$ cat src/rtl/legv8_pipe_pkg.sv
// Shared LEGv8 pipeline definitions: hazard-controller FSM states and the zero register index.
package legv8_pipe_pkg;

  typedef enum logic [1:0] {
    StRun,
    StMemWait,
    StFlushShadow
  } hz_state_e;

  localparam logic [4:0] XZR = 5'd31;

endpackage

$ cat src/rtl/pipe_hazard_ctrl_if.sv
// Bundle between the LEGv8 pipeline datapath (master) and the hazard controller (slave).
interface pipe_hazard_ctrl_if #(
  parameter int unsigned CNT_W = 16
);
  logic             id_ex_memread;
  logic [4:0]       id_ex_rd;
  logic [4:0]       if_id_rn;
  logic [4:0]       if_id_rm;
  logic             ex_mem_branch;
  logic             ex_mem_uncbranch;
  logic             ex_mem_zero;
  logic             ex_mem_memread;
  logic             ex_mem_memwrite;
  logic             dmem_ready;

  logic             pc_write;
  logic             if_id_write;
  logic             id_ex_write;
  logic             ex_mem_write;
  logic             id_ex_bubble;
  logic             mem_wb_bubble;
  logic             if_id_flush;
  logic             id_ex_flush;
  logic             ex_mem_flush;
  logic             pc_src;
  logic             mem_err;
  logic [CNT_W-1:0] stall_cnt;
  logic [CNT_W-1:0] flush_cnt;
  logic [CNT_W-1:0] wait_cnt;

  modport master (
    output id_ex_memread, id_ex_rd, if_id_rn, if_id_rm, ex_mem_branch, ex_mem_uncbranch,
           ex_mem_zero, ex_mem_memread, ex_mem_memwrite, dmem_ready,
    input  pc_write, if_id_write, id_ex_write, ex_mem_write, id_ex_bubble, mem_wb_bubble,
           if_id_flush, id_ex_flush, ex_mem_flush, pc_src, mem_err, stall_cnt, flush_cnt,
           wait_cnt
  );

  modport slave (
    input  id_ex_memread, id_ex_rd, if_id_rn, if_id_rm, ex_mem_branch, ex_mem_uncbranch,
           ex_mem_zero, ex_mem_memread, ex_mem_memwrite, dmem_ready,
    output pc_write, if_id_write, id_ex_write, ex_mem_write, id_ex_bubble, mem_wb_bubble,
           if_id_flush, id_ex_flush, ex_mem_flush, pc_src, mem_err, stall_cnt, flush_cnt,
           wait_cnt
  );

endinterface

$ cat src/rtl/sat_counter.sv
// Saturating up-counter: increments on inc, sticks at all-ones.
module sat_counter #(
  parameter int unsigned W = 16
) (
  input  logic         clock,
  input  logic         reset,
  input  logic         inc,
  output logic [W-1:0] cnt
);

  logic [W-1:0] cnt_q;

  always_ff @(posedge clock or posedge reset) begin
    if (reset) begin
      cnt_q <= '0;
    end else if (inc && (cnt_q != '1)) begin
      cnt_q <= cnt_q + 1'b1;
    end
  end

  assign cnt = cnt_q;

endmodule

$ cat src/rtl/pipe_hazard_ctrl.sv
// LEGv8 pipeline hazard controller: memory waits, branch flushes and load-use stalls.
// Perf counters are built only when PIPE_HAZARD_CTRL_PERF_EN is defined.
module pipe_hazard_ctrl
  import legv8_pipe_pkg::*;
#(
  parameter int unsigned MEM_TIMEOUT = 15,
  parameter int unsigned CNT_W       = 16
) (
  input  logic                clock,
  input  logic                reset,
  pipe_hazard_ctrl_if.slave   hz
);

  localparam int unsigned WaitW = (MEM_TIMEOUT < 1) ? 1 : $clog2(MEM_TIMEOUT + 1);
  localparam logic [WaitW-1:0] TimeoutVal = WaitW'(MEM_TIMEOUT);

  hz_state_e        state_q, state_d;
  logic [WaitW-1:0] wcnt_q, wcnt_d;
  logic             mem_err_q;

  logic taken, load_use, mem_access, timeout, mem_pend, do_flush, do_stall;

  assign taken      = (hz.ex_mem_branch & hz.ex_mem_zero) | hz.ex_mem_uncbranch;
  assign load_use   = hz.id_ex_memread & (hz.id_ex_rd != XZR) &
                      ((hz.id_ex_rd == hz.if_id_rn) | (hz.id_ex_rd == hz.if_id_rm));
  assign mem_access = hz.ex_mem_memread | hz.ex_mem_memwrite;
  // A timed-out access is retired exactly as if dmem_ready had arrived.
  assign timeout    = mem_access & ~hz.dmem_ready & (wcnt_q == TimeoutVal);
  assign mem_pend   = mem_access & ~hz.dmem_ready & ~timeout;
  assign do_flush   = ~mem_pend & taken;
  assign do_stall   = ~mem_pend & ~taken & load_use & (state_q != StFlushShadow);

  always_comb begin
    state_d = StRun;
    wcnt_d  = '0;
    if (mem_pend) begin
      state_d = StMemWait;
      wcnt_d  = wcnt_q + 1'b1;
    end else if (taken) begin
      state_d = StFlushShadow;
    end
  end

  always_ff @(posedge clock or posedge reset) begin
    if (reset) begin
      state_q   <= StRun;
      wcnt_q    <= '0;
      mem_err_q <= 1'b0;
    end else begin
      state_q   <= state_d;
      wcnt_q    <= wcnt_d;
      mem_err_q <= mem_err_q | timeout;
    end
  end

  // Outputs are held at idle values while reset is asserted, whatever the inputs say.
  always_comb begin
    hz.pc_write      = 1'b1;
    hz.if_id_write   = 1'b1;
    hz.id_ex_write   = 1'b1;
    hz.ex_mem_write  = 1'b1;
    hz.id_ex_bubble  = 1'b0;
    hz.mem_wb_bubble = 1'b0;
    hz.if_id_flush   = 1'b0;
    hz.id_ex_flush   = 1'b0;
    hz.ex_mem_flush  = 1'b0;
    hz.pc_src        = 1'b0;
    if (!reset) begin
      if (mem_pend) begin
        hz.pc_write      = 1'b0;
        hz.if_id_write   = 1'b0;
        hz.id_ex_write   = 1'b0;
        hz.ex_mem_write  = 1'b0;
        hz.mem_wb_bubble = 1'b1;
      end else if (do_flush) begin
        hz.pc_src       = 1'b1;
        hz.if_id_flush  = 1'b1;
        hz.id_ex_flush  = 1'b1;
        hz.ex_mem_flush = 1'b1;
      end else if (do_stall) begin
        hz.pc_write     = 1'b0;
        hz.if_id_write  = 1'b0;
        hz.id_ex_bubble = 1'b1;
      end
    end
  end

  assign hz.mem_err = mem_err_q;

`ifdef PIPE_HAZARD_CTRL_PERF_EN
  sat_counter #(.W(CNT_W)) u_stall_cnt (
    .clock (clock),
    .reset (reset),
    .inc   (do_stall),
    .cnt   (hz.stall_cnt)
  );

  sat_counter #(.W(CNT_W)) u_flush_cnt (
    .clock (clock),
    .reset (reset),
    .inc   (do_flush),
    .cnt   (hz.flush_cnt)
  );

  sat_counter #(.W(CNT_W)) u_wait_cnt (
    .clock (clock),
    .reset (reset),
    .inc   (mem_pend),
    .cnt   (hz.wait_cnt)
  );
`else
  assign hz.stall_cnt = '0;
  assign hz.flush_cnt = '0;
  assign hz.wait_cnt  = '0;
`endif

endmodule

$ cat src/flat_wrapper.sv
// flat-port wrapper written by rule: the top's interface ports become plain ports
module pipe_hazard_ctrl_flat import legv8_pipe_pkg::*;
#(
  parameter int unsigned MEM_TIMEOUT = 15,
  parameter int unsigned CNT_W       = 16
)
  (clock, reset, hz_id_ex_memread, hz_id_ex_rd, hz_if_id_rn, hz_if_id_rm, hz_ex_mem_branch, hz_ex_mem_uncbranch, hz_ex_mem_zero, hz_ex_mem_memread, hz_ex_mem_memwrite, hz_dmem_ready, hz_pc_write, hz_if_id_write, hz_id_ex_write, hz_ex_mem_write, hz_id_ex_bubble, hz_mem_wb_bubble, hz_if_id_flush, hz_id_ex_flush, hz_ex_mem_flush, hz_pc_src, hz_mem_err, hz_stall_cnt, hz_flush_cnt, hz_wait_cnt);
  pipe_hazard_ctrl_if #(.CNT_W(CNT_W)) hz_i ();
  input  logic clock;
  input  logic reset;
  input wire logic [$bits(hz_i.id_ex_memread)-1:0] hz_id_ex_memread;
  input wire logic [$bits(hz_i.id_ex_rd)-1:0] hz_id_ex_rd;
  input wire logic [$bits(hz_i.if_id_rn)-1:0] hz_if_id_rn;
  input wire logic [$bits(hz_i.if_id_rm)-1:0] hz_if_id_rm;
  input wire logic [$bits(hz_i.ex_mem_branch)-1:0] hz_ex_mem_branch;
  input wire logic [$bits(hz_i.ex_mem_uncbranch)-1:0] hz_ex_mem_uncbranch;
  input wire logic [$bits(hz_i.ex_mem_zero)-1:0] hz_ex_mem_zero;
  input wire logic [$bits(hz_i.ex_mem_memread)-1:0] hz_ex_mem_memread;
  input wire logic [$bits(hz_i.ex_mem_memwrite)-1:0] hz_ex_mem_memwrite;
  input wire logic [$bits(hz_i.dmem_ready)-1:0] hz_dmem_ready;
  output wire logic [$bits(hz_i.pc_write)-1:0] hz_pc_write;
  output wire logic [$bits(hz_i.if_id_write)-1:0] hz_if_id_write;
  output wire logic [$bits(hz_i.id_ex_write)-1:0] hz_id_ex_write;
  output wire logic [$bits(hz_i.ex_mem_write)-1:0] hz_ex_mem_write;
  output wire logic [$bits(hz_i.id_ex_bubble)-1:0] hz_id_ex_bubble;
  output wire logic [$bits(hz_i.mem_wb_bubble)-1:0] hz_mem_wb_bubble;
  output wire logic [$bits(hz_i.if_id_flush)-1:0] hz_if_id_flush;
  output wire logic [$bits(hz_i.id_ex_flush)-1:0] hz_id_ex_flush;
  output wire logic [$bits(hz_i.ex_mem_flush)-1:0] hz_ex_mem_flush;
  output wire logic [$bits(hz_i.pc_src)-1:0] hz_pc_src;
  output wire logic [$bits(hz_i.mem_err)-1:0] hz_mem_err;
  output wire logic [$bits(hz_i.stall_cnt)-1:0] hz_stall_cnt;
  output wire logic [$bits(hz_i.flush_cnt)-1:0] hz_flush_cnt;
  output wire logic [$bits(hz_i.wait_cnt)-1:0] hz_wait_cnt;
  assign hz_i.id_ex_memread = hz_id_ex_memread;
  assign hz_i.id_ex_rd = hz_id_ex_rd;
  assign hz_i.if_id_rn = hz_if_id_rn;
  assign hz_i.if_id_rm = hz_if_id_rm;
  assign hz_i.ex_mem_branch = hz_ex_mem_branch;
  assign hz_i.ex_mem_uncbranch = hz_ex_mem_uncbranch;
  assign hz_i.ex_mem_zero = hz_ex_mem_zero;
  assign hz_i.ex_mem_memread = hz_ex_mem_memread;
  assign hz_i.ex_mem_memwrite = hz_ex_mem_memwrite;
  assign hz_i.dmem_ready = hz_dmem_ready;
  assign hz_pc_write = hz_i.pc_write;
  assign hz_if_id_write = hz_i.if_id_write;
  assign hz_id_ex_write = hz_i.id_ex_write;
  assign hz_ex_mem_write = hz_i.ex_mem_write;
  assign hz_id_ex_bubble = hz_i.id_ex_bubble;
  assign hz_mem_wb_bubble = hz_i.mem_wb_bubble;
  assign hz_if_id_flush = hz_i.if_id_flush;
  assign hz_id_ex_flush = hz_i.id_ex_flush;
  assign hz_ex_mem_flush = hz_i.ex_mem_flush;
  assign hz_pc_src = hz_i.pc_src;
  assign hz_mem_err = hz_i.mem_err;
  assign hz_stall_cnt = hz_i.stall_cnt;
  assign hz_flush_cnt = hz_i.flush_cnt;
  assign hz_wait_cnt = hz_i.wait_cnt;
  pipe_hazard_ctrl #(.MEM_TIMEOUT(MEM_TIMEOUT), .CNT_W(CNT_W)) u_core (.clock(clock), .reset(reset), .hz(hz_i));
endmodule
$ cat config.mk
export PLATFORM = asap7
export DESIGN_NAME = pipe_hazard_ctrl_flat
export DESIGN_NICKNAME = d
export VERILOG_FILES = /design/src/rtl/legv8_pipe_pkg.sv /design/src/rtl/pipe_hazard_ctrl_if.sv /design/src/rtl/sat_counter.sv /design/src/rtl/pipe_hazard_ctrl.sv /design/src/flat_wrapper.sv
export SDC_FILE = /design/constraint.sdc
export NUM_CORES = 1
export LEC_CHECK = 0
export ABC_AREA = 1
export BUFFER_PORTS_ARGS = -buffer_cell BUFx2_ASAP7_75t_R
export CORE_MARGIN = 0.75
export CORE_UTILIZATION = 43
export CORNER = BC
export DETAILED_ROUTE_END_ITERATION = 16
export GPL_TIMING_DRIVEN = 0
export PLACE_DENSITY = 0.87
export SYNTH_ARGS = -nofsm -noshare
export SYNTH_HDL_FRONTEND = slang
export SYNTH_SLANG_ARGS = --single-unit
$ cat constraint.sdc
# times in ps, capacitances in fF
create_clock -name clock -period 440 [get_ports clock]
set_input_delay 44 -clock clock [delete_from_list [all_inputs] [get_ports clock]]
set_output_delay 44 -clock clock [all_outputs]
set_load 2 [all_outputs]
[Word-level counts from Yosys, hierarchy flattened]
Index checks and enable logic that the tools add are counted.
Cells by class
  equality and inequality tests: 5
  muxes and demuxes: 18
  $add $sub $neg: 1
  bitwise gates (word level): 18
Operator list (count)
  two-way mux 1 bit: 15
  bitwise AND 1 bit: 10
  == test 5 bit: 2
  inequality test 5 bit (second input constant): 1
  adder 4 x 1 -> 4 bit (second input constant): 1
  == test 4 bit (second input constant): 1
  two-way mux 2 bit: 2
  two-way mux 4 bit: 1
  inverter 1 bit: 4
  OR 1 bit: 4
  inequality test 2 bit (second input constant): 1
Storage, ports and cells
  output and inout bits: 59
  register bits after elaboration: 7
  input bits: 24

[Depth between registers and ports, before layout]
Gate-level depths: netlist (run 1).
  depth after elaboration: 13
  depth in mapped cells: 6
  gate-level depth less buffers: 5

[Worst setup path before layout (run 1)]
No wires, ideal clock.
  kind: register to output
  start: register u_core.wcnt_q[0]
  end: output port hz_pc_write
  cell stages (with the launch flop): 7
  arrival: 153.1 ps
  required time: 396.0 ps
  setup slack: 242.9 ps
  cell sequence: DFFASRHQNx1 OR2x6 NOR2x2 AOI21x1 AND2x4 AOI21x1 BUFx2
On the way
  longest elaborated chain between the ends: 12
  elaborated cells on any way between the ends: 13
  those cells by class: 1 x eq/ne; 4 x mux; 8 x bitwise
Ends and longest elaborated chain
  start: declaration: RTL line pipe_hazard_ctrl.sv:18  | logic [WaitW-1:0] wcnt_q, wcnt_d;
  start signal: assignment: RTL line pipe_hazard_ctrl.sv:51  | wcnt_q <= wcnt_d;
  == test 4 bit (*): RTL line pipe_hazard_ctrl.sv:28  | assign timeout = mem_access & ~hz.dmem_ready & (wcnt_q == TimeoutVal);
  bitwise AND 1 bit (*): RTL line pipe_hazard_ctrl.sv:28
  inverter 1 bit (*): RTL line pipe_hazard_ctrl.sv:29  | assign mem_pend = mem_access & ~hz.dmem_ready & ~timeout;
  bitwise AND 1 bit (*): RTL line pipe_hazard_ctrl.sv:29
  via u_core.mem_pend: RTL line pipe_hazard_ctrl.sv:21  | logic taken, load_use, mem_access, timeout, mem_pend, do_flush, do_stall;
  inverter 1 bit: RTL line pipe_hazard_ctrl.sv:30, pipe_hazard_ctrl.sv:31
  bitwise AND 1 bit (3 in a row): RTL line pipe_hazard_ctrl.sv:31  | assign do_stall = ~mem_pend & ~taken & load_use & (state_q != StFlushShadow);
  two-way mux 1 bit (2 in a row)
  two-way mux 1 bit (*) (2 in a row)
  end: declaration: RTL line flat_wrapper.sv:21  | output wire logic [$bits(hz_i.pc_write)-1:0] hz_pc_write;
Mark *: on every way through the listed nets, which the timed path passes. The rest lies on a longest branch.

[Worst setup path in the final report (run 1)]
  start: register u_core.wcnt_q[0]
  end: output port hz_pc_write
On the way
  longest elaborated chain between the ends: 12
  elaborated cells on any way between the ends: 13
  those cells by class: 1 x eq/ne; 4 x mux; 8 x bitwise
Ends and longest elaborated chain
  == test 4 bit (*): RTL line pipe_hazard_ctrl.sv:28
  bitwise AND 1 bit (*): RTL line pipe_hazard_ctrl.sv:28
  inverter 1 bit (*): RTL line pipe_hazard_ctrl.sv:29
  bitwise AND 1 bit (*): RTL line pipe_hazard_ctrl.sv:29
  via u_core.mem_pend: RTL line pipe_hazard_ctrl.sv:21
  inverter 1 bit: RTL line pipe_hazard_ctrl.sv:30, pipe_hazard_ctrl.sv:31
  bitwise AND 1 bit (3 in a row): RTL line pipe_hazard_ctrl.sv:31
  two-way mux 1 bit: RTL line pipe_hazard_ctrl.sv:80  | end else if (do_stall) begin
  two-way mux 1 bit: RTL line pipe_hazard_ctrl.sv:75  | end else if (do_flush) begin
  two-way mux 1 bit (*): RTL line pipe_hazard_ctrl.sv:69  | if (mem_pend) begin
  two-way mux 1 bit (*): RTL line pipe_hazard_ctrl.sv:68  | if (!reset) begin
Marked as above.

==> reports/results.ini, run 1 <==
[status]
status=complete, no violations

[setup_path]
cp-start-kind=flip-flop
cp.arrival_ps=194
worstPathMaxFanout=5
worstSetupEndpointType=output pin
r2r-start=u_core.wcnt_q[0]
critical_path_class=flip-flop to output pin
r2r_slack_ps=300
startpoint=u_core.wcnt_q[0]
reg2reg_depth=4
r2r-end=u_core.wcnt_q[3]
crit_end=hz_pc_write
crit_required_ps=396

[global_route]
grt_max_degree=11
grt-ovfl-total=0
track_usage=0.0582
grt_pass1_vias=954
grt_pass1_wl_um=328

[floorplanning]
row_count=19
die_area_um2=46.3
die_width_um=6.80
core_um2=27.1
die_h_um=6.80
start_util=0.446
pin_count=83

[power_and_ir_drop]
power.switching_uw=29.8
power_density_nw_per_um2=4380
clkPwrFrac=0.260
combinationalPowerShare=0.520
ir_worst_vdd_uv=1620
p_seq_frac=0.220
switching_share=0.371
power_uw=80.2
p_leak_nw=10.7
power.internal_uw=50.5

[routing]
m2_length_um=51
via_per_inst=3.96
vias=954
wire_per_inst_um=0.859
drt_iter0_drc=6
antenna_left=0
wl_m3_um=84
firstDrtPassIters=2
route.m4.wl_um=43
drc=0
wirelength_um=207

[layout]
drive_gt1_frac=0.557
layout.cells.non_filler=241
final_cell_area_um2=18.3
regArea_um2=2.65
n_fill_cell=157
fin_nets=228
syn_to_final_growth_pct=51.2
multiInputGateArea_um2=5.15
diodes=0
final_util=0.674

[sta]
max_freq_mhz=4200
slew_headroom=0.812
post-route-min-period_ps=238
slew_violations=0
setup_viol=0
skew_ps=1.32
finalSetupTns_ps=0
min_period_over_period=0.541
rsz0062_at_grt=false
holdWs_ps=26.6
fin_ws_ps=202
worst_pin_slew_ps=60.2
finalHoldViolCount=0

[placed_design]
placed_cell_area_um2=18.0
dp_slack_ps=221
place_congestion=0.485
port_buffers=34
placed_cells=237
hpwl_um=208

[logic_synthesis]
synth_seq_area_share=0.219
ys_ff_latch=7
synth_cell_type_count=20
synth.avg_cell_area_um2=0.108
synth_area_um2=12.1
synth_warnings=1
synth_cells=112

[run]
max-cap-violations=0

[cts]
cts-hold-fix-buffers=0
cts_buffers=3
htree_levels=1
clkTransAtPathRegs_ps=11
cts-resized-gates=0
clk_latency_ps=27
cts_tree=built
cts_sinks=7
cts_max_path_buffers=2
cts-root-buf=BUFx2
cts_setup_buffers=0

[min_path]
hold_class=primary input to async pin

-- cells by family after synthesis --
logic type | after synthesis | synth area share
XOR/XNOR | 10 | 0.133
AND/OR/NAND/NOR | 26 | 0.239
buffers and inverters | 61 | 0.348
AO/OA/AOI/OAI | 6 | 0.0542
other | 2 | 0.00723
flip-flops | 7 | 0.219
-- layout by cell type, fill, tap and decap left out, drive strengths merged --
cell	instances
DFFASRHQN	7
OAI21	1
XOR2	8
XNOR2	2
AND3	3
BUF	91
NOR3	1
NAND2	4
INV	8
OR2	1
OA21	1
TIELO	48
AND2	8
NOR2	6
TIEHI	7
AOI21	3
AO21	1
NAND3	3
-- worst min-delay path by stage --
| stage | startpoint | end | slack, ps | cells after the start |
|---|---|---|---|---|
| floorplan | reset | u_core.hz.mem_err | 41 | 1 |
| global placement | u_core.hz.mem_err | u_core.hz.mem_err | 46 | 2 |
| detailed placement | u_core.hz.mem_err | u_core.hz.mem_err | 47 | 2 |
| CTS | reset | u_core.wcnt_q[1] | 27 | 2 |
| global route | reset | u_core.wcnt_q[1] | 28 | 2 |
| finish | reset | u_core.wcnt_q[1] | 27 | 2 |
-- metal layers --
metal | up-vias | part of all wire | global-route usage
M1 | 412 | - | -
M2 | 403 | 0.25 | 0.0784
M7 | - | 0 | 0
M6 | 0 | 0 | 0
M5 | 0 | 0.14 | 0.0537
M4 | 41 | 0.21 | 0.0480
M3 | 98 | 0.41 | 0.111
-- layout make-up --
| class | count | area share |
|---|---|---|
| buffer | 53 | 0.211 |
| clock buffer | 4 | 0.0159 |
| inverter | 8 | 0.0191 |
| multi-input combinational | 42 | 0.281 |
| sequential | 7 | 0.145 |
| tap | 38 | 0.0606 |
| tie | 55 | 0.131 |
| timing repair buffer | 34 | 0.135 |
-- critical path, stage by stage (launching register included) --
cell and delay (ps):
DFFASRHQNx1 49, OR2x6 26, NOR2x2 10, AOI21x1 19, AND2x4 23, AOI21x1 10
BUFx2 14, BUFx2 14
-- state kept, by name, summed over array words and instances, names as in the netlist --
signal / count
u_core.hz.mem_err: 1
u_core.state_q: 2
u_core.wcnt_q: 4
-- cells in the mapped netlist --
master	number	area (um2)
AND2x2	6	0.525
AND2x4	2	0.292
AND3x1	3	0.262
AO21x1	1	0.0875
AOI21x1	3	0.350
BUFx2	53	3.86
DFFASRHQNx1	7	2.65
INVx1	8	0.350
NAND2x1	4	0.350
NAND3x1	3	0.481
NOR2x1	4	0.350
NOR2x2	2	0.292
NOR3x1	1	0.160
OA21x2	1	0.102
OAI21x1	1	0.117
OR2x6	1	0.175
TIEHIx1	1	0.0437
TIELOx1	1	0.0437
XNOR2x2	2	0.321
XOR2x2	8	1.28
-- power groups by stage --
stage / Combinational [mW] / Sequential, mW / Clock, mW
2_1_floorplan: 0.0329 / 0.0179 / 0
3_3_place_gp: 0.0411 / 0.0179 / 0
3_5_place_dp: 0.0414 / 0.0179 / 0
4_1_cts: 0.0415 / 0.0176 / 0.0212
5_1_grt: 0.0441 / 0.0177 / 0.0220
6_report: 0.0417 / 0.0176 / 0.0209
(Power assumes the default switching activity.)
==> run 2, diff against run 1 <==
Settings changed: CORE_UTILIZATION 43 to 40, PLACE_DENSITY 0.87 to 0.82.
Clock period 440 ps to 221 ps, I/O delays scaled along.
==> reports/results.ini, run 2 (synthesis gave the netlist of run 1 again) <==
[floorplanning]
pin_count=83  ; unchanged
die_area_um2=49.0  ; +5.8%
die_width_um=7  ; +2.9%
row_count=20  ; +1
die_h_um=7  ; +2.9%
start_util=0.411  ; -0.0349
core_um2=29.5  ; +8.5%

[setup_path]
cp.arrival_ps=190  ; -5 ps
r2r_slack_ps=84  ; -216 ps
r2r-end=u_core.wcnt_q[3]
crit_required_ps=199  ; -197 ps
cp-start-kind=flip-flop
startpoint=u_core.wcnt_q[1]
worstSetupEndpointType=output pin
worstPathMaxFanout=5  ; unchanged
r2r-start=u_core.wcnt_q[1]
reg2reg_depth=4  ; unchanged
crit_end=hz_pc_write
critical_path_class=flip-flop to output pin

[routing]
via_per_inst=3.90  ; -1.4%
wirelength_um=207  ; unchanged
m2_length_um=52  ; +2.0%
firstDrtPassIters=3  ; +1
drt_iter0_drc=5  ; -1
wl_m3_um=86  ; +2.4%
drc=0  ; unchanged
vias=952  ; -0.21%
antenna_left=0  ; unchanged
wire_per_inst_um=0.848  ; -1.2%
route.m4.wl_um=37  ; -14%

[placed_design]
dp_slack_ps=34.7  ; -186 ps
hpwl_um=202  ; -3.0%
place_congestion=0.485  ; unchanged
placed_cells=239  ; +0.84%
port_buffers=34  ; unchanged

[layout]
n_fill_cell=161  ; +2.5%
mostFrequentLayoutCells=BUFx2 (91), TIELOx1 (48), INVx1 (8), XOR2x2 (8)
regArea_um2=2.65  ; unchanged
diodes=0  ; unchanged
top_register=u_core.wcnt_q
drive_gt1_frac=0.559  ; +0.00217
largest_reg_flops=4  ; unchanged
multiInputGateArea_um2=5.15  ; unchanged
syn_to_final_growth_pct=52.4
layout.cells.non_filler=244  ; +1.2%
final_common_cell=BUFx2
fin_nets=229  ; +0.44%

[sta]
holdWs_ps=5.15  ; -21.5 ps
finalHoldViolCount=0  ; unchanged
slew_headroom=0.811  ; -0.00118
setup_viol=0  ; unchanged
fin_ws_ps=9.27  ; -193 ps
min_period_over_period=0.958
max_freq_mhz=4720
rsz0062_at_grt=false
skew_ps=1.22  ; -0.0950 ps
worst_pin_slew_ps=60.5  ; +0.379 ps
post-route-min-period_ps=212
finalSetupTns_ps=0  ; unchanged
slew_violations=0  ; unchanged

[global_route]
grt_max_degree=11  ; unchanged
grt_pass1_wl_um=345  ; +5.2%
grt-ovfl-total=0  ; unchanged
track_usage=0.0559  ; -0.00231
grt_pass1_vias=985  ; +3.2%

[power_and_ir_drop]
power_density_nw_per_um2=8710  ; +99%
p_leak_nw=10.8  ; +0.84%
ir_worst_vdd_uv=4970  ; +210%

[status]
status=complete, no violations

[cts]
clk_latency_ps=28  ; about the same
cts_max_path_buffers=2  ; unchanged
cts-hold-fix-buffers=0  ; unchanged
cts_sinks=7  ; unchanged
cts_buffers=3  ; unchanged
clkTransAtPathRegs_ps=11  ; about the same
cts_tree=built
htree_levels=1  ; unchanged
cts-resized-gates=0  ; unchanged
cts_setup_buffers=0  ; unchanged
cts-root-buf=BUFx2

[run]
max-cap-violations=0  ; unchanged

[min_path]
hold_class=primary input to async pin

-- run 2: cell count changes in the layout (fill, tap and decap cells not counted) --
cell	before	now
BUFx3	0	1
-- run 2: layer usage --
metal / vias to the layer above / GRT usage / share of wire
M1: 414 / - / -
M2: 402 / 0.0817 / 0.25
M3: 90 / 0.0958 / 0.42
M4: 46 / 0.0390 / 0.18
M5: 0 / 0.0667 / 0.15
M6: 0 / 0 / 0
M7: - / 0 / 0
-- run 2: area by class of cell --
type                       count  area share
buffer                        53       0.209
sequential                     7       0.144
tap                           40      0.0632
tie                           55       0.130
clock buffer                   4      0.0158
timing repair buffer          35       0.139
multi-input combinational     42       0.279
inverter                       8      0.0190
-- run 2: how the worst min path moves through the flow --
stage,to,startpoint,slack [ps]
5_1_grt,u_core.wcnt_q[1],reset,5
4_1_cts,u_core.wcnt_q[1],reset,5
2_1_floorplan,u_core.hz.mem_err,reset,19
3_5_place_dp,u_core.wcnt_q[1],reset,34
6_report,u_core.wcnt_q[2],reset,5
3_3_place_gp,u_core.wcnt_q[1],reset,34
-- run 2: per-stage QoR --
step                total power [mW]  utilization  cell area [um2]
finish                         0.161        0.626             18.4
global route                   0.169        0.626             18.4
CTS                            0.160        0.623             18.4
detailed placement             0.118        0.613             18.1
global placement               0.118        0.613             18.1
floorplan                      0.101            -             14.4
-- run 2: where the power goes --
group          total [mW]  switching, mW  internal [mW]
registers          0.0349        0.00138         0.0335
logic              0.0841         0.0404         0.0438
clock network      0.0417         0.0179         0.0238
total               0.161         0.0596          0.101
-- run 2: worst max-delay path, cell delays in order, from the launching register on --
cell	delay (ps)
DFFASRHQNx1	46
OR2x6	24
NOR2x2	10
AOI21x1	19
AND2x4	23
AOI21x1	10
BUFx2	14
BUFx2	14
==> run 3, diff against run 2 <==
Settings changed: CELL_PAD_IN_SITES_DETAIL_PLACEMENT from default to 1, CELL_PAD_IN_SITES_GLOBAL_PLACEMENT from default to 1, CORE_ASPECT_RATIO from default to 0.5, CORE_UTILIZATION 40 to 27, PLACE_DENSITY 0.82 to default, PLACE_DENSITY_LB_ADDON from default to 0.1, RECOVER_POWER from default to 50.
==> reports/results.ini, run 3 (synthesis gave the netlist of run 1 again) <==
[sta]
post-route-min-period_ps=213  ; +1.01 ps
setup_viol=0  ; unchanged
holdWs_ps=5.38  ; +0.230 ps
fin_ws_ps=8.25  ; -1.01 ps
finalHoldViolCount=0  ; unchanged
finalSetupTns_ps=0  ; unchanged
skew_ps=1.26  ; +0.0404 ps
slew_headroom=0.811  ; about the same
worst_pin_slew_ps=60.4  ; -0.111 ps
slew_violations=0  ; unchanged
max_freq_mhz=4700  ; -0.48%
min_period_over_period=0.963  ; +0.00459

[routing]
drc=0  ; unchanged
wire_per_inst_um=0.979  ; +15%
m2_length_um=75  ; +44%
vias=956  ; +0.42%
wl_m3_um=78  ; -9.3%
route.m4.wl_um=51  ; +38%
via_per_inst=4.00  ; +2.5%
drt_iter0_drc=4  ; -1
wirelength_um=234  ; +13%
firstDrtPassIters=2  ; -1
antenna_left=0  ; unchanged

[setup_path]
r2r_slack_ps=72  ; -12 ps
cp-start-kind=flip-flop
crit_end=hz_pc_write
worstPathMaxFanout=4  ; -1
r2r-start=u_core.wcnt_q[1]
cp.arrival_ps=191  ; about the same
reg2reg_depth=5  ; +1
startpoint=u_core.wcnt_q[1]
r2r-end=u_core.wcnt_q[3]
critical_path_class=flip-flop to output pin
crit_required_ps=199  ; about the same
worstSetupEndpointType=output pin

[power_and_ir_drop]
power_density_nw_per_um2=8800  ; +0.94%
p_leak_nw=10.9  ; +0.30%
power_uw=161  ; +0.38%
ir_worst_vdd_uv=1560  ; -69%

[layout]
regArea_um2=2.65  ; unchanged
multiInputGateArea_um2=5.15  ; unchanged
fin_nets=230  ; +0.44%
mostFrequentLayoutCells=BUFx2 (92), TIELOx1 (48), INVx1 (8), XOR2x2 (8)
final_common_cell=BUFx2
largest_reg_flops=4  ; unchanged
n_fill_cell=347  ; +120%
drive_gt1_frac=0.561  ; +0.00215
diodes=0  ; unchanged
final_cell_area_um2=18.3  ; -0.55%
final_util=0.423  ; -0.203
layout.cells.non_filler=239  ; -2.0%
top_register=u_core.wcnt_q
syn_to_final_growth_pct=51.6

[cts]
cts_tree=built
cts-root-buf=BUFx2
clkTransAtPathRegs_ps=11  ; about the same
cts_setup_buffers=0  ; unchanged
cts_sinks=7  ; unchanged
cts-resized-gates=0  ; unchanged
htree_levels=1  ; unchanged
cts_buffers=3  ; unchanged
cts-hold-fix-buffers=0  ; unchanged
cts_max_path_buffers=2  ; unchanged
clk_latency_ps=28  ; about the same

[placed_design]
placed_cells=233  ; -2.5%
hpwl_um=227  ; +13%
place_congestion=0.547  ; +13%
dp_slack_ps=34.1  ; -0.625 ps
placed_cell_area_um2=17.9  ; -0.97%
port_buffers=34  ; unchanged

[min_path]
hold_class=primary input to async pin

[floorplanning]
start_util=0.279  ; -0.132
die_area_um2=68.4  ; +40%
die_width_um=11.0  ; +57%
die_h_um=6.23  ; -11%
row_count=17  ; -15%
pin_count=83  ; unchanged
core_um2=43.4  ; +47%

[global_route]
grt-ovfl-total=0  ; unchanged
grt_max_degree=11  ; unchanged
track_usage=0.0435  ; -0.0124
grt_pass1_vias=1036  ; +5.2%
grt_pass1_wl_um=384  ; +11%

[status]
status=complete, no violations

[run]
max-cap-violations=0  ; unchanged

-- run 3: layout make-up --
class,count,share of cell area
Inverter,8,0.0191
Tap cell,34,0.0541
Tie cell,55,0.131
Timing Repair Buffer,36,0.144
Multi-Input combinational cell,42,0.281
Sequential cell,7,0.145
Buffer,53,0.211
Clock buffer,4,0.0159
-- run 3: how the worst min path moves through the flow --
stage / end / slack, ps / depth (start not counted)
final: u_core.state_q[1] / 5 / 2
after global routing: u_core.state_q[1] / 6 / 2
after CTS: u_core.state_q[1] / 6 / 2
after detailed placement: u_core.state_q[1] / 34 / 2
after global placement: u_core.state_q[1] / 34 / 2
after floorplan: u_core.hz.mem_err / 19 / 1
-- run 3: routing by layer --
metal | GRT usage | share of wire
M7 | 0 | 0
M6 | 0 | 0
M5 | 0.0290 | 0.12
M4 | 0.0431 | 0.22
M3 | 0.0705 | 0.33
M2 | 0.0751 | 0.32
-- run 3: report_power, final --
group | total [mW] | internal (mW) | leakage, nW | switching, mW
logic | 0.0849 | 0.0441 | 9.93 | 0.0408
clock network | 0.0416 | 0.0238 | 0.174 | 0.0178
registers | 0.0348 | 0.0335 | 0.746 | 0.00129
-- run 3: worst max-delay path, cell delays in order, from the launching register on --
cell,delay [ps]
DFFASRHQNx1,46
OR2x6,25
NOR2x2,10
AOI21x1,20
AND2x4,22
AOI21x1,10
BUFx2,14
BUFx2,14
